## config.mk

```make
export PLATFORM = asap7
export DESIGN_NAME = fsm_txn_driver
export DESIGN_NICKNAME = d
export VERILOG_FILES = /design/src/rtl/fsm_drv_pkg.sv /design/src/rtl/fsm_drv_checker.sv /design/src/rtl/fsm_txn_driver.sv
export SDC_FILE = /design/constraint.sdc
export NUM_CORES = 1
export LEC_CHECK = 0
export BUFFER_PORTS_ARGS = -buffer_cell BUFx2_ASAP7_75t_R
export CORE_MARGIN = 1
export CORE_UTILIZATION = 35
export CORNER = TC
export CTS_CLUSTER_SIZE = 20
export DETAILED_ROUTE_END_ITERATION = 6
export PLACE_DENSITY = 0.56
export SKIP_LAST_GASP = 1
export SLEW_MARGIN = 5
export SYNTH_ARGS = -nofsm -noshare
export SYNTH_HDL_FRONTEND = slang
export SYNTH_HIERARCHICAL = 1
export SYNTH_MINIMUM_KEEP_SIZE = 0
export SYNTH_SLANG_ARGS = --single-unit
```

## constraint.sdc

```tcl
# times in ps, capacitances in fF
create_clock -name clk -period 235 [get_ports clk]
set_input_delay 0 -clock clk [delete_from_list [all_inputs] [get_ports clk]]
set_output_delay 0 -clock clk [all_outputs]
set_load 2 [all_outputs]
```

## src/rtl/fsm_drv_pkg.sv

```systemverilog
// Shared types and protocol constants for the transaction driver and its phase checker.
package fsm_drv_pkg;

    typedef enum logic [3:0] {
        D_IDLE,
        D_START,
        D_HDR,
        D_SEL,
        D_P1,
        D_P2,
        D_P3,
        D_DN,
        D_ERR
    } drv_state_e;

    localparam logic [7:0] HDR_OK   = 8'h01;
    localparam logic [7:0] HDR_BAD  = 8'h00;
    localparam logic [7:0] SEL_CMD  = 8'h0A;
    localparam logic [7:0] P2_SET   = 8'h80;
    localparam logic [7:0] ERR_EXIT = 8'h07;
    localparam logic [7:0] ERR_CODE = 8'hEE;

endpackage

```

## src/rtl/fsm_drv_checker.sv

```systemverilog
// Combinational per-phase check of the consumer response against the value each phase expects.
module fsm_drv_checker
    import fsm_drv_pkg::*;
(
    input  drv_state_e  state,
    input  logic [7:0]  payload,
    input  logic [7:0]  rx_data,
    input  logic        rx_done,
    output logic        mismatch
);

    logic [7:0] p2_data;
    logic [7:0] exp_data;
    logic       chk_data;

    assign p2_data = payload | P2_SET;

    // NOTE: every always_comb output gets a default first so no path can infer a latch.
    always_comb begin
        exp_data = 8'h00;
        chk_data = 1'b0;
        case (state)
            D_SEL: begin exp_data = SEL_CMD;               chk_data = 1'b1; end
            D_P1:  begin exp_data = payload + 8'd1;        chk_data = 1'b1; end
            D_P2:  begin exp_data = {p2_data[6:0], 1'b0};  chk_data = 1'b1; end
            D_P3:  begin exp_data = ~payload;              chk_data = 1'b1; end
            D_DN:  begin exp_data = payload;               chk_data = 1'b1; end
            D_ERR: begin exp_data = ERR_CODE;              chk_data = 1'b1; end
            default: ;
        endcase
    end

    // rx_done must be high in D_DN and low in every other active phase.
    always_comb begin
        mismatch = 1'b0;
        if (state != D_IDLE) begin
            mismatch = (rx_done != (state == D_DN)) || (chk_data && (rx_data != exp_data));
        end
    end

endmodule

```

## src/rtl/fsm_txn_driver.sv

```systemverilog
// Transaction driver sequencing a consumer FSM through header/select/payload phases or an abort path.
// Define FSM_DRV_CHECK_EN to build the per-phase response checker that drives rsp_err.
module fsm_txn_driver
    import fsm_drv_pkg::*;
(
    input  logic        clk,
    input  logic        rst_n,
    input  logic        req_valid,
    output logic        req_ready,
    input  logic [7:0]  req_payload,
    input  logic        req_abort,
    output logic        tx_start,
    output logic [7:0]  tx_data,
    input  logic [7:0]  rx_data,
    input  logic        rx_done,
    output logic        rsp_valid,
    output logic [7:0]  rsp_data,
    output logic        rsp_err
);

    drv_state_e state_q, state_d;
    logic [7:0] pay_q;
    logic       abort_q;
    logic       accept;
    logic       final_phase;
    logic       rsp_valid_q;
    logic [7:0] rsp_data_q;

    assign req_ready   = (state_q == D_IDLE);
    assign accept      = req_valid && req_ready;
    assign final_phase = (state_q == D_DN) || (state_q == D_ERR);

    always_comb begin
        state_d = state_q;
        case (state_q)
            D_IDLE:  if (req_valid) state_d = D_START;
            D_START: state_d = D_HDR;
            D_HDR:   state_d = abort_q ? D_ERR : D_SEL;
            D_SEL:   state_d = D_P1;
            D_P1:    state_d = D_P2;
            D_P2:    state_d = D_P3;
            D_P3:    state_d = D_DN;
            D_DN:    state_d = D_IDLE;
            D_ERR:   state_d = D_IDLE;
            default: state_d = D_IDLE;
        endcase
    end

    always_comb begin
        tx_start = (state_q == D_START);
        tx_data  = 8'h00;
        case (state_q)
            D_HDR:            tx_data = abort_q ? HDR_BAD : HDR_OK;
            D_SEL:            tx_data = SEL_CMD;
            D_P1, D_P3, D_DN: tx_data = pay_q;
            D_P2:             tx_data = pay_q | P2_SET;
            D_ERR:            tx_data = ERR_EXIT;
            default:          tx_data = 8'h00;
        endcase
    end

    // NOTE: sequential state uses non-blocking assignments so every register samples pre-edge values.
    always_ff @(posedge clk or negedge rst_n) begin
        if (!rst_n) begin
            state_q     <= D_IDLE;
            pay_q       <= 8'h00;
            abort_q     <= 1'b0;
            rsp_valid_q <= 1'b0;
            rsp_data_q  <= 8'h00;
        end else begin
            state_q     <= state_d;
            rsp_valid_q <= final_phase;
            if (accept) begin
                pay_q   <= req_payload;
                abort_q <= req_abort;
            end
            if (final_phase) rsp_data_q <= rx_data;
        end
    end

    assign rsp_valid = rsp_valid_q;
    assign rsp_data  = rsp_data_q;

`ifdef FSM_DRV_CHECK_EN
    logic mismatch;
    logic err_acc_q;
    logic rsp_err_q;

    fsm_drv_checker u_checker (
        .state    (state_q),
        .payload  (pay_q),
        .rx_data  (rx_data),
        .rx_done  (rx_done),
        .mismatch (mismatch)
    );

    // err_acc_q tracks the running transaction; rsp_err_q is the published copy that holds between pulses.
    always_ff @(posedge clk or negedge rst_n) begin
        if (!rst_n) begin
            err_acc_q <= 1'b0;
            rsp_err_q <= 1'b0;
        end else begin
            if (accept) begin
                err_acc_q <= 1'b0;
            end else if (mismatch) begin
                err_acc_q <= 1'b1;
            end
            if (final_phase) rsp_err_q <= err_acc_q | mismatch;
        end
    end

    assign rsp_err = rsp_err_q;
`else
    logic unused_rx_done;
    assign unused_rx_done = rx_done;
    assign rsp_err        = 1'b0;
`endif

endmodule

```

## asap7_excerpts/config.mk

```make
# Some lines of asap7/config.mk
# The design's config.mk overrides what is set with ?=.
export DONT_USE_CELLS          = *x1p*_ASAP7* *xp*_ASAP7*
export DONT_USE_CELLS          += SDF* ICG*
export IO_PLACER_H             ?= M4
export IO_PLACER_V             ?= M5
export PLACE_DENSITY ?= 0.60
export MIN_ROUTING_LAYER       ?= M2
export MIN_CLK_ROUTING_LAYER   ?= M4
export MAX_ROUTING_LAYER       ?= M7
```

## asap7_excerpts/tech.lef

```lef
# Some lines of asap7/lef/asap7_tech_1x_201209.lef
LAYER M2
  TYPE ROUTING ;
  DIRECTION HORIZONTAL ;
  WIDTH 0.018 ;
  PITCH 0.045 0.036 ;
END M2
LAYER M3
  TYPE ROUTING ;
  DIRECTION VERTICAL ;
  PITCH 0.036 ;
  WIDTH 0.018 ;
END M3
LAYER M4
  TYPE ROUTING ;
  DIRECTION HORIZONTAL ;
  PITCH 0.048 ;
  WIDTH 0.024 ;
END M4
LAYER M5
  TYPE ROUTING ;
  DIRECTION VERTICAL ;
  PITCH 0.048 ;
  WIDTH 0.024 ;
END M5
LAYER M6
  TYPE ROUTING ;
  DIRECTION HORIZONTAL ;
  PITCH 0.064 ;
  WIDTH 0.032 ;
END M6
LAYER M7
  TYPE ROUTING ;
  DIRECTION VERTICAL ;
  PITCH 0.064 ;
  WIDTH 0.032 ;
  TYPE ROUTING ;
  DIRECTION VERTICAL ;
END M7
# Some lines of asap7/lef/asap7sc7p5t_28_R_1x_220121a.lef
SITE asap7sc7p5t
  CLASS CORE ;
  SIZE 0.054 BY 0.270 ;
END asap7sc7p5t
```

## asap7_excerpts/setRC.tcl

```tcl
# Some lines of asap7/setRC.tcl
# kohm/um and fF/um, for estimates until the routed wires are extracted.
set_layer_rc -layer M2 -resistance 4.62311E-02 -capacitance 1.84542E-01
set_layer_rc -layer M3 -resistance 3.63251E-02 -capacitance 1.53955E-01
set_layer_rc -layer M4 -resistance 2.03083E-02 -capacitance 1.89434E-01
set_layer_rc -layer M5 -resistance 1.93005E-02 -capacitance 1.71593E-01
set_layer_rc -layer M6 -resistance 1.18619E-02 -capacitance 1.76146E-01
set_layer_rc -layer M7 -resistance 1.25311E-02 -capacitance 1.47030E-01
set_wire_rc -signal -resistance 3.23151E-02 -capacitance 1.73323E-01
set_wire_rc -clock -resistance 5.13971E-02 -capacitance 1.44549E-01
```

## asap7_excerpts/cells.lib

```liberty
/* Parts of the Liberty data used for synthesis and timing (excerpt, values as in the source).
   Cells: for some kinds of gate, the type with the most instances after synthesis of the first run.
   It also covers part of the worst setup path after synthesis of the first run. Some of that path's
   arcs have their delay table, with only the index points near the path's slews and loads. The
   other tables are samples, cut to their first index points. Units and nominal conditions, the same
   in each file, are given once. Everything else is left out. */
/* asap7/lib/NLDM/asap7sc7p5t_AO_RVT_TT_nldm_211120.lib.gz */
library (asap7sc7p5t_AO_RVT_TT_nldm_211120) {
  delay_model : table_lookup;
  capacitive_load_unit (1,ff);
  leakage_power_unit : "1pW";
  time_unit : "1ps";
  voltage_unit : "1V";
  nom_temperature : 25;
  nom_voltage : 0.7;
  operating_conditions (PVT_0P7V_25C) {
    process : 1;
    temperature : 25;
    voltage : 0.7;
  }
  cell (AO21x1_ASAP7_75t_R) {
    area : 0.08748;
    leakage_power () {
      value : 121.333;
    }
    pin (Y) {
      direction : output;
      function : "(A1 * A2) + (B)";
    }
    pin (A1) {
      direction : input;
      capacitance : 0.556025;
    }
    pin (A2) {
      direction : input;
      capacitance : 0.57002;
    }
    pin (B) {
      direction : input;
      capacitance : 0.570737;
    }
  }
}
/* asap7/lib/NLDM/asap7sc7p5t_INVBUF_RVT_TT_nldm_220122.lib.gz */
library (asap7sc7p5t_INVBUF_RVT_TT_nldm_211120) {
  lu_table_template (delay_template_7x7_x1) {
    variable_1 : input_net_transition;
    variable_2 : total_output_net_capacitance;
  }
  cell (BUFx3_ASAP7_75t_R) {
    area : 0.08748;
    pin (Y) {
      direction : output;
      function : "A";
      timing () {
        related_pin : "A";
        timing_sense : positive_unate;
        timing_type : combinational;
        cell_fall (delay_template_7x7_x1) {
          index_1 ("10, 20, 40");
          index_2 ("5.76, 11.52, 23.04");
          values ( \
            "24.3236, 30.9962, 43.6936", \
            "27.9728, 34.4761, 47.1618", \
            "34.4179, 41.1153, 53.6814" \
          );
        }
      }
    }
    pin (A) {
      direction : input;
      capacitance : 0.62959;
    }
  }
  cell (INVx1_ASAP7_75t_R) {
    area : 0.04374;
    leakage_power () {
      value : 51.1588;
    }
    pin (Y) {
      direction : output;
      function : "!A";
    }
    pin (A) {
      direction : input;
      capacitance : 0.619928;
    }
  }
}
/* asap7/lib/NLDM/asap7sc7p5t_SEQ_RVT_TT_nldm_220123.lib */
library (asap7sc7p5t_SEQ_RVT_TT_nldm_220123) {
  lu_table_template (delay_template_7x7) {
    variable_1 : input_net_transition;
    variable_2 : total_output_net_capacitance;
  }
  power_lut_template (passive_power_template_7x1) {
    variable_1 : input_transition_time;
  }
  cell (DFFASRHQNx1_ASAP7_75t_R) {
    area : 0.37908;
    leakage_power () {
      value : 288.555;
    }
    pin (QN) {
      direction : output;
      function : "IQN";
      timing () {
        related_pin : "CLK";
        timing_sense : non_unate;
        timing_type : rising_edge;
        cell_fall (delay_template_7x7) {
          index_1 ("5, 10");
          index_2 ("1.44, 2.88");
          values ( \
            "58.133, 67.2161", \
            "59.8579, 68.9454" \
          );
        }
      }
    }
    pin (CLK) {
      direction : input;
      capacitance : 0.462899;
      internal_power () {
        when : "(!D * !RESETN * !SETN * !QN)";
        rise_power (passive_power_template_7x1) {
          index_1 ("5, 10");
          values ( \
            "0.267014, 0.264108" \
          );
        }
      }
    }
    pin (D) {
      direction : input;
      capacitance : 0.561679;
    }
    pin (RESETN) {
      direction : input;
      capacitance : 0.73979;
    }
    pin (SETN) {
      direction : input;
      capacitance : 1.07945;
    }
    ff (IQN,IQNN) {
      clear : "!SETN";
      clocked_on : "CLK";
      next_state : "!D";
      preset : "!RESETN";
    }
  }
}
/* asap7/lib/NLDM/asap7sc7p5t_SIMPLE_RVT_TT_nldm_211120.lib.gz */
library (asap7sc7p5t_SIMPLE_RVT_TT_nldm_211120) {
  lu_table_template (delay_template_7x7_x1) {
    variable_1 : input_net_transition;
    variable_2 : total_output_net_capacitance;
  }
  cell (AND3x1_ASAP7_75t_R) {
    area : 0.08748;
    pin (Y) {
      direction : output;
      function : "(A * B * C)";
      timing () {
        related_pin : "B";
        timing_sense : positive_unate;
        timing_type : combinational;
        cell_rise (delay_template_7x7_x1) {
          index_1 ("20, 40, 80");
          index_2 ("0.72, 1.44");
          values ( \
            "26.3619, 30.0796", \
            "30.2558, 34.1009", \
            "36.0929, 39.9638" \
          );
        }
      }
    }
    pin (A) {
      direction : input;
      capacitance : 0.589755;
    }
    pin (B) {
      direction : input;
      capacitance : 0.553015;
    }
    pin (C) {
      direction : input;
      capacitance : 0.55229;
    }
  }
  cell (NAND2x1_ASAP7_75t_R) {
    area : 0.08748;
    pin (Y) {
      direction : output;
      function : "(!A) + (!B)";
      timing () {
        related_pin : "A";
        timing_sense : negative_unate;
        timing_type : combinational;
        cell_rise (delay_template_7x7_x1) {
          index_1 ("20, 40");
          index_2 ("0.72, 1.44");
          values ( \
            "15.7507, 18.7545", \
            "21.3315, 25.3203" \
          );
        }
      }
    }
    pin (A) {
      direction : input;
      capacitance : 0.990183;
    }
    pin (B) {
      direction : input;
      capacitance : 0.990331;
    }
  }
  cell (NOR2x1_ASAP7_75t_R) {
    area : 0.08748;
    leakage_power () {
      value : 82.0628;
    }
    pin (Y) {
      direction : output;
      function : "(!A * !B)";
    }
    pin (A) {
      direction : input;
      capacitance : 1.00136;
    }
    pin (B) {
      direction : input;
      capacitance : 1.01718;
    }
  }
  cell (OR3x1_ASAP7_75t_R) {
    area : 0.08748;
    pin (Y) {
      direction : output;
      function : "(A) + (B) + (C)";
      timing () {
        related_pin : "C";
        timing_sense : positive_unate;
        timing_type : combinational;
        cell_rise (delay_template_7x7_x1) {
          index_1 ("10, 20, 40");
          index_2 ("1.44, 2.88, 5.76");
          values ( \
            "19.159, 25.0419, 36.5235", \
            "22.2542, 28.1275, 39.6234", \
            "26.787, 32.7036, 44.2243" \
          );
        }
      }
    }
    pin (A) {
      direction : input;
      capacitance : 0.591509;
    }
    pin (B) {
      direction : input;
      capacitance : 0.553062;
    }
    pin (C) {
      direction : input;
      capacitance : 0.553348;
    }
  }
}
```

* Use of the excerpt's cells after synthesis of the first run
Instances and area:
- AO21x1 | number 23, area 2.012 µm²
- DFFASRHQNx1 | number 22, area 8.340 µm²
- NOR2x1 | number 16, area 1.400 µm²
- INVx1 | number 15, area 0.656 µm²
- AND3x1 | number 9, area 0.787 µm²
- BUFx3 | number 2, area 0.175 µm²
- NAND2x1 | number 2, area 0.175 µm²
- OR3x1 | number 2, area 0.175 µm²
- types not in the excerpt (17) | number 23, area 2.595 µm²
- total | number 114, area 16.315 µm²

* Slew, load and delay along the worst setup path after synthesis of the first run
No wires, ideal clock.
Launch: path type flip-flop to flip-flop, clock arrival at the launching flip-flop 0.0 ps
Arc by arc:
- DFFASRHQNx1 | arc CLK to QN, edges rise to fall, input transition 0.0 ps, fanout 3, output load 1.71 fF, arc delay 58.1 ps, arrival at the output 58.1 ps
- BUFx3 | arc A to Y, edges fall to fall, input transition 29.7 ps, fanout 10, output load 7.61 fF, arc delay 33.2 ps, arrival at the output 91.4 ps
- NAND2x1 | arc A to Y, edges fall to rise, input transition 21.9 ps, fanout 2, output load 1.08 fF, arc delay 17.8 ps, arrival at the output 109.2 ps
- OR3x1 | arc C to Y, edges rise to rise, input transition 19.0 ps, fanout 2, output load 2.55 fF, arc delay 26.5 ps, arrival at the output 135.7 ps
- BUFx3 | arc A to Y, edges rise to rise, input transition 25.5 ps, fanout 10, output load 6.29 fF, arc delay 29.2 ps, arrival at the output 164.8 ps
- AND3x1 | arc B to Y, edges rise to rise, input transition 22.8 ps, fanout 1, output load 0.56 fF, arc delay 26.1 ps, arrival at the output 190.9 ps
- AO21x1 | arc B to Y, edges rise to rise, input transition 11.8 ps, fanout 1, output load 0.56 fF, arc delay 15.4 ps, arrival at the output 206.3 ps
End of the path: arrival 206.3 ps, required time 215.7 ps, path slack 9.4 ps

==> impl_metrics.yaml, run 1 <==
global_routing:
  grt_pass1_vias: 1503
  grt_use_total_pct: 6.35
  grt_max_degree: 23
  grt_overflow: 0
  grt_pass1_wl_um: 630
synth:
  ys_types: 25
  avgSynthCellArea_um2: 0.143
  synth_comb_area_leader: "simple AND/OR/NAND/NOR gates"
  yosys.area_share.adder_pct: 0
  synth_xor_area_share_pct: 0.983
  synthSimpleGateAreaFrac_pct: 21.8
  synth_warnings: 32
  synthTopCellsByArea: "DFFASRHQNx1 51%, AO21x1 12%, NOR2x1 8.6%"
  synth_area_leader_cell: "DFFASRHQNx1"
  synth-compound-area-share_pct: 15.7
  synth.top_cell.area_share_pct: 51.1
  syn-cell-area_um2: 16.3
  synth_cells: 114
  ys_seq_elements: 22
  ys_seq_area_share_pct: 51.1
final_layout:
  layout-drive-gt1-share_pct: 52.5
  area_delta_synth_final_pct: 64.1
  fin_nets: 262
  final_util_pct: 61.2
  antenna_cells: 0
  post-route-cell-area_um2: 26.8
  fill_cells: 234
placed_design:
  placement.io_buffers: 38
  place_hpwl_um: 245
  dpl_worst_slack_ps: 10.4
  place_congestion: 0.492
  place_area_um2: 21.3
sta:
  hold_viol: 0
  worst_pin_slew_ps: 93.7
  fin_ws_ps: -9.41
  max_freq_mhz: 4090
  rsz0062_at_grt: "true"
  setup_viol: 7
  drv_slew: 0
  finalCriticalPeriod_ps: 244
  fin_crit_sh_pct: 104
  slew_headroom_pct: 70.7
  skew_ps: 4.46
detailed_routing:
  wirelength_um: 379
  drt-m2-wl_um: 148
  drt_iter0_markers: 16
  wl_per_cell_um: 1.32
  dr_wl_m3_um: 181
  m4WireLength_um: 25
  antenna_left: 0
  route.detailed.drc: 0
  via_per_inst: 5.06
  firstDrtPassIters: 2
  vias: 1457
clocking:
  clk_pin_slew_ps: 38
  clk_path_buf_depth: 2
  cts_tree: "built"
  clk_latency_ps: 48
  cts_sinks: 22
  cts_buffers: 3
  cts_root_buffer: "BUFx2"
  cts_max_level: 1
flow_run:
  max_cap_viol_count: 0
critical_path:
  crit_fanout: 6
  rr_endpoint: "rsp_data[2]$_DFFE_PN0P_"
  critPathArrivalTime_ps: 244
  r2r_slack_ps: 3
  rr_worst_depth: 6
  critPathKind: "reg -> out"
  startpoint_type: "register"
  regToRegStartpoint: "state_q[0]$_DFFE_PN0P_"
  critPathCaptureType: "output port"
  worst_ep_required_time_ps: 235
floorplan:
  io_pins: 41
  rows: 24
  fp.dieW_um: 8.83
  initial_core_util_pct: 37.3
  die-area_um2: 77.9
  fp.dieH_um: 8.83
  coreArea_um2: 43.7
power_and_ir_drop:
  p_leak_nw: 19.9
  peakVddDrop_mv: 3.95
  p_total_mw: 0.674
  powerDensity_mw_per_mm2: 25200
status:
  violations: "negative setup slack"
  status: "finished with violations"
min_path:
  hold_path.class: "in -> async"
## per-stage QoR
step / hold WS [ps] / std cells / TNS (ps)
floorplan: -21.2 / 135 / 0
CTS: 6.78 / 287 / -29.3
global route: 8.37 / 288 / -114
global placement: 18.4 / 222 / 0
finish: 5.71 / 288 / -29.9
detailed placement: 19.3 / 222 / 0
## registers in the layout, summed over array words and instances, names as in the netlist
register   cells
pay_q          8
rsp_data       8
state_q        4
abort_q        1
rsp_valid      1
## cell usage after synthesis
cell type	number
TIELOx1	1
TIEHIx1	1
BUFx2	3
AO21x2	1
OR3x1	2
AND4x2	1
OA211x2	1
NOR2x1	16
OAI21x1	2
AND2x2	3
BUFx3	2
OR4x1	1
DFFASRHQNx1	22
AO21x1	23
AND2x6	1
AND3x1	9
AND4x1	1
BUFx6f	2
NAND2x1	2
OA21x2	1
NAND2x2	1
INVx1	15
BUFx12f	1
AND5x1	1
XNOR2x2	1
## cell type report
type,count,area [um^2],area share [%]
tap,48,1.40,5.23
timing repair buffer,108,8.41,31.4
tie,23,1.01,3.76
clock buffer,4,0.394,1.47
inverter,15,0.671,2.51
multi-input combinational,68,6.55,24.5
sequential,22,8.34,31.2
## where the power goes
part	total, mW	internal, mW	switching (mW)
registers	0.211	0.177	0.0334
clock network	0.0612	0.0275	0.0337
logic	0.402	0.221	0.182
total	0.674	0.425	0.249
## worst max-delay path, cell delays in order, from the launching register on
cell         delay, ps
DFFASRHQNx1         72
BUFx3               29
BUFx6f              21
NOR2x1              10
AO21x1              23
AO21x1              20
BUFx3               19
## cells by family after synthesis
logic type,count (synthesis)
buf+inv,23
flops,22
xor+xnor,1
compound gates,28
simple gates,38
other cells,2
## how the worst max path moves through the flow
stage | start | end | cells past startpoint
floorplan | state_q[2]$_DFFE_PN0P_ | rsp_data[0]$_DFFE_PN0P_ | 6
global placement | state_q[2]$_DFFE_PN0P_ | rsp_data[2]$_DFFE_PN0P_ | 5
detailed placement | state_q[2]$_DFFE_PN0P_ | rsp_data[2]$_DFFE_PN0P_ | 5
CTS | state_q[2]$_DFFE_PN0P_ | tx_data[1] | 6
global route | state_q[2]$_DFFE_PN0P_ | tx_data[1] | 6
finish | state_q[2]$_DFFE_PN0P_ | tx_data[1] | 6
## placed cells by master (no fill, tap or decap), drive strengths merged
master and count:
XNOR2 1, NAND2 3, TIELO 1, AND4 2, NOR2 16, BUF 112, AND3 9, OR3 2
TIEHI 22, INV 15, OA211 1, OAI21 2, AND2 5, AO21 24, OA21 1, DFFASRHQN 22
AND5 1, OR4 1
## metal layers
| layer | track usage (%) | share of wire (%) | vias up |
|---|---|---|---|
| M2 | 12.9 | 39 | 764 |
| M3 | 12.8 | 48 | 72 |
| M4 | 2.18 | 6.6 | 26 |
| M7 | 0 | 0 | - |
| M6 | 0 | 0 | 0 |
| M1 | - | - | 595 |
| M5 | 3.12 | 6.1 | 0 |
## what timing repair did
action / 4_1_cts / 5_1_grt
gates resized for setup: 8 / 4
setup buffers: 6 / 0
pin swaps: 2 / 12
hold buffers: 55 / 0
cloned: 0 / 1
endpoints found under the setup margin: 8 / 26
endpoints found under the hold margin: 40 / 0
Note: power is estimated with default switching activity, not from simulation.
==> run 2, diff against run 1 <==
--- a/config.mk
+++ b/config.mk
@@ -5,13 +5,13 @@
 export SDC_FILE = /design/constraint.sdc
 export NUM_CORES = 1
 export LEC_CHECK = 0
-export BUFFER_PORTS_ARGS = -buffer_cell BUFx2_ASAP7_75t_R
 export CORE_MARGIN = 1
 export CORE_UTILIZATION = 35
 export CORNER = TC
 export CTS_CLUSTER_SIZE = 20
 export DETAILED_ROUTE_END_ITERATION = 6
-export PLACE_DENSITY = 0.56
+export DONT_BUFFER_PORTS = 1
+export PLACE_DENSITY = 0.48
 export SKIP_LAST_GASP = 1
 export SLEW_MARGIN = 5
 export SYNTH_ARGS = -nofsm -noshare
==> impl_metrics.yaml, run 2 (synthesized netlist as in run 1, its figures left out) <==
floorplan:
  fp.dieW_um: 8.83
  initial_core_util_pct: 37.3
  die-area_um2: 77.9
  fp.dieH_um: 8.83
  io_pins: 41
  rows: 24
  coreArea_um2: 43.7
clocking:
  cts_tree: "built"
  cts_sinks: 22
  clk_pin_slew_ps: 36
  cts_max_level: 1
  clk_path_buf_depth: 2
  clk_latency_ps: 47
  cts_buffers: 3
  cts_root_buffer: "BUFx2"
critical_path:
  regToRegStartpoint: "state_q[0]$_DFFE_PN0P_"
  path_cells: "BUFx3, BUFx3, AND4x2, AND2x6, NOR2x1, AO21x2"
  critPathKind: "reg -> reg"
  rr_worst_depth: 6
  cp_common_cell: "BUFx3"
  endpoint: "pay_q[7]$_DFFE_PN0P_"
  worst_ep_required_time_ps: 281
  r2r_slack_ps: 5
  crit_path_start: "state_q[0]$_DFFE_PN0P_"
  slowest_stage: "DFFASRHQNx1"
  critPathArrivalTime_ps: 275
  rr_endpoint: "pay_q[7]$_DFFE_PN0P_"
  startpoint_type: "register"
  crit_buf_inv: 2
  crit_cells: 6
  critPathCaptureType: "register"
  cpLargestDelayFamily: "simple AND/OR/NAND/NOR gates"
  crit_fanout: 9
  critPathMaxStageDelay_ps: 69
global_routing:
  grt_pass1_vias: 1386
  grt_max_degree: 23
  grt_pass1_wl_um: 599
  grt_use_total_pct: 6.07
  grt_overflow: 0
flow_run:
  max_cap_viol_count: 0
final_layout:
  final_common_cell: "BUFx2"
  area_delta_synth_final_pct: 53.8
  antenna_cells: 0
  final_cell_mix: "76 x BUFx2, 23 x AO21x1, 22 x DFFASRHQNx1, 22 x TIEHIx1, 16 x NOR2x1"
  final_util_pct: 57.4
  layout-drive-gt1-share_pct: 48.4
  fin_nets: 244
power_and_ir_drop:
  switching_share_pct: 38.8
  p_seq_share_pct: 35.0
  combPwrFrac_pct: 57.5
  internal_power_mw: 0.369
  peakVddDrop_mv: 4.31
  powerDensity_mw_per_mm2: 24000
  p_leak_nw: 17.8
  pwr-share-clk_pct: 7.5
  p_sw_mw: 0.233
detailed_routing:
  vias: 1390
  wl_per_cell_um: 1.40
  via_per_inst: 5.17
  drt_iter0_markers: 32
  antenna_left: 0
  firstDrtPassIters: 4
  wirelength_um: 376
  route.detailed.drc: 0
placed_design:
  place_congestion: 0.506
  place_hpwl_um: 229
  placement.io_buffers: 0
  dpl_worst_slack_ps: 15.4
sta:
  worst_pin_slew_ps: 96.0
  max_freq_mhz: 4360
  finalCriticalPeriod_ps: 230
  hold_viol: 0
  slew_headroom_pct: 70.0
  fin_crit_sh_pct: 97.7
  drv_slew: 0
  setup_viol: 0
  rsz0062_at_grt: "true"
  fin_ws_ps: 5.48
  skew_ps: 3.84
min_path:
  hold_path.class: "in -> reg"
status:
  status: "complete, no violations"
[run 2: cell count changes in the layout (fill, tap and decap cells not counted), sizes merged]
cell,delta
BUF,-19
[run 2: repair_timing]
item / 4_1_cts / 5_1_grt
hold buffers: 72 / 1
hold endpoints to repair: 40 / 8
pin swaps: 3 / 3
gates cloned: 0 / 1
endpoints found under the setup margin: 6 / 15
setup buffers: 6 / 2
gates resized for setup: 1 / 5
[run 2: final cells by class]
class	count	area [um^2]
Clock buffer	3	0.219
Fill cell	252	18.6
Tie cell	23	1.01
Sequential cell	22	8.34
Inverter	15	0.685
Multi-Input combinational cell	68	6.49
Tap cell	48	1.40
Timing Repair Buffer	90	6.95
[run 2: worst min-delay path by stage]
stage                        start                       to  slack [ps]  cells past startpoint
global route        req_payload[7]     pay_q[7]$_DFFE_PN0P_         0.9                      4
floorplan                    rst_n      abort_q$_DFFE_PN0P_         -21                      0
global placement             rst_n  rsp_data[5]$_DFFE_PN0P_         -21                      0
finish              req_payload[7]     pay_q[7]$_DFFE_PN0P_           4                      4
detailed placement           rst_n  rsp_data[5]$_DFFE_PN0P_         -21                      0
CTS                      req_valid      abort_q$_DFFE_PN0P_         0.7                      3
[run 2: routing by layer]
layer  share of wire (%)  wire length, um  global-route usage (%)
M7                     0                0                       0
M6                     0                0                       0
M5                   5.9               22                    2.56
M4                   8.2               31                    2.45
M3                    49              185                    12.7
M2                    37              138                    11.8
[run 2: through the flow]
stage	instance area, um^2	cells	total power [mW]	setup TNS [ps]	hold slack, ps
final	25.1	269	0.602	0	3.80
after global routing	25.1	269	0.626	-3.12	0.889
after floorplan	17.2	135	0.482	0	-21.2
after detailed placement	18.6	185	0.506	0	-20.8
after global placement	18.6	185	0.504	0	-20.8
after CTS	24.5	265	0.586	0	0.745
[run 2: worst min-delay path: stages]
cell and delay [ps]:
BUFx2 15, BUFx2 17, BUFx2 17, AO21x2 22
[run 2: power groups by stage]
stage / registers, mW / logic [mW] / clock network (mW)
floorplan: 0.209 / 0.272 / 0
global placement: 0.219 / 0.286 / 0
detailed placement: 0.219 / 0.287 / 0
CTS: 0.210 / 0.328 / 0.0473
global route: 0.213 / 0.363 / 0.0495
finish: 0.210 / 0.346 / 0.0454
==> run 3, diff against run 2 <==
--- a/config.mk
+++ b/config.mk
@@ -5,6 +5,7 @@
 export SDC_FILE = /design/constraint.sdc
 export NUM_CORES = 1
 export LEC_CHECK = 0
+export ABC_AREA = 1
 export CORE_MARGIN = 1
 export CORE_UTILIZATION = 35
 export CORNER = TC
==> impl_metrics.yaml, run 3 <==
status:
  status: "finished with violations"
  violations: "negative setup slack"
synth:
  synth_area_leader_cell: "DFFASRHQNx1"
  syn-cell-area_um2: 19.9
  synth_common_cells: "22 x DFFASRHQNx1, 20 x NAND3x1, 20 x OAI21x1, 13 x INVx1, 13 x NAND2x2"
  synth_warnings: 32
  ys_types: 21
  ys_seq_elements: 22
  yosysMostFrequentCell: "DFFASRHQNx1"
  ys_seq_area_share_pct: 41.9
  synth_cells: 123
  synthTopCellsByArea: "DFFASRHQNx1 42%, NAND3x1 16%, OAI21x1 12%"
  avgSynthCellArea_um2: 0.162
  synthArstFlopShare_pct: 100
  ys.flop_type: "DFFASRHQNx1"
  synth.top_cell.area_share_pct: 41.9
critical_path:
  critPathKind: "reg -> out"
  crit_fanout: 3
  critPathMaxStageDelay_ps: 77
  startpoint_type: "register"
  critPathArrivalTime_ps: 241
  worst_ep_required_time_ps: 235
  critPathCaptureType: "output port"
  path_cells: "NAND2x1, BUFx3, INVx4, NAND2x2, AND2x2, OAI21x1"
  slowest_stage: "DFFASRHQNx1"
power_and_ir_drop:
  combPwrFrac_pct: 63.5
  switching_share_pct: 46.4
  powerDensity_mw_per_mm2: 24600
  p_leak_nw: 21.8
  peakVddDrop_mv: 5.46
  p_sw_mw: 0.345
  internal_power_mw: 0.398
  p_seq_share_pct: 29.6
  pwr-share-clk_pct: 6.9
global_routing:
  grt_max_degree: 23
  grt_pass1_vias: 1527
  grt_use_total_pct: 6.22
  grt_overflow: 0
  grt_pass1_wl_um: 697
detailed_routing:
  firstDrtPassIters: 3
  via_per_inst: 5.17
  wl_per_cell_um: 1.46
  wirelength_um: 429
  drt_iter0_markers: 19
  antenna_left: 0
  route.detailed.drc: 0
  vias: 1515
min_path:
  hold_path.class: "in -> reg"
final_layout:
  final_util_pct: 55.2
  post-route-cell-area_um2: 30.2
  fin_nets: 261
  area_delta_synth_final_pct: 51.9
  final_common_cell: "BUFx2"
  final_cells: 293
  final_cell_mix: "69 x BUFx2, 24 x BUFx3, 22 x DFFASRHQNx1, 22 x TIEHIx1, 20 x OAI21x1"
  antenna_cells: 0
  layout-drive-gt1-share_pct: 54.8
floorplan:
  rows: 27
  coreArea_um2: 54.7
  fp.dieH_um: 9.54
  io_pins: 41
  fp.dieW_um: 9.54
  initial_core_util_pct: 36.4
  die-area_um2: 91.0
sta:
  fin_ws_ps: -5.86
  hold_ws_ps: 2.47
  fin_setup_tns_ps: -36.2
  fin_crit_sh_pct: 102
  finalCriticalPeriod_ps: 241
  rsz0062_at_grt: "true"
  skew_ps: 4.64
  drv_slew: 0
  max_freq_mhz: 4150
  slew_headroom_pct: 68.4
  setup_viol: 12
  worst_pin_slew_ps: 101
  hold_viol: 0
clocking:
  clk_path_buf_depth: 2
  cts_sinks: 22
  cts_max_level: 1
  cts_buffers: 3
  cts_tree: "built"
  cts_root_buffer: "BUFx2"
  clk_latency_ps: 49
  clk_pin_slew_ps: 41
flow_run:
  max_cap_viol_count: 0
placed_design:
  place_congestion: 0.495
  place_hpwl_um: 281
  dp.cells: 204
  placement.io_buffers: 0
  place_area_um2: 22.6
## run 3: area by class of cell
| class | count | area [um^2] |
|---|---|---|
| fillers | 271 | 24.5 |
| multi-input cells | 79 | 10.6 |
| flip-flops and latches | 22 | 8.34 |
| repair buffers | 94 | 7.49 |
| well taps | 54 | 1.57 |
| tie cells | 23 | 1.01 |
| inverters | 17 | 0.919 |
| clock buffers | 3 | 0.219 |
| clock inverters | 1 | 0.0729 |
## run 3: power groups by stage
stage	combinational, mW	clock, mW	sequential [mW]
2_1_floorplan	0.302	0	0.230
3_3_place_gp	0.337	0	0.231
3_5_place_dp	0.341	0	0.232
4_1_cts	0.443	0.0525	0.219
5_1_grt	0.495	0.0573	0.224
6_report	0.472	0.0511	0.220
## run 3: worst paths after layout
path / endpoint / cells past startpoint / slack, ps / from
setup / recovery: tx_data[1] / 6 / -6 / state_q[2]$_DFFE_PN0P_
hold / removal: pay_q[6]$_DFFE_PN0P_ / 5 / 2 / req_payload[6]
setup reg to reg: rsp_data[2]$_DFFE_PN0P_ / 8 / -4 / state_q[2]$_DFFE_PN0P_
hold reg to reg: pay_q[0]$_DFFE_PN0P_ / 1 / 56 / pay_q[0]$_DFFE_PN0P_
max in group asynchronous: state_q[1]$_DFFE_PN0P_ / 4 / 199 / rst_n
min in group asynchronous: pay_q[5]$_DFFE_PN0P_ / 4 / 6 / rst_n
## run 3: cells by family (layout without fill, tap and decap cells)
group / Yosys count / count (layout) / synth area share [%]
compound gates: 23 / 23 / 13.3
buf+inv: 21 / 115 / 7.84
flops: 22 / 22 / 41.9
other cells: 2 / 23 / 0.440
simple gates: 55 / 56 / 36.5
## run 3: metal layers
metal	up-vias	routed length [um]	GRT usage [%]
M5	0	16	2.02
M4	19	38	2.30
M2	821	146	11.5
M3	76	228	14.2
M6	0	0	0
M7	-	0	0
M1	599	-	-
## run 3: repair_timing
action	CTS	global route
hold buffers	65	1
setup endpoints to repair	10	17
endpoints found under the hold margin	40	1
gates cloned	0	1
pin swaps	10	23
setup buffers	14	4
resized for setup	13	5
## run 3: stage by stage
| step | setup WS (ps) | power [mW] |
|---|---|---|
| after floorplan | 13.1 | 0.532 |
| after global placement | 8.27 | 0.568 |
| after detailed placement | 5.72 | 0.572 |
| after CTS | -9.74 | 0.715 |
| after global routing | -15.5 | 0.776 |
| final | -5.86 | 0.744 |
## run 3: worst max-delay path, delay by kind of cell (launching register included)
kind	cells	cell delay [ps]
simple gates	3	61
compound gates	1	15
buf+inv	2	38
flops	1	77
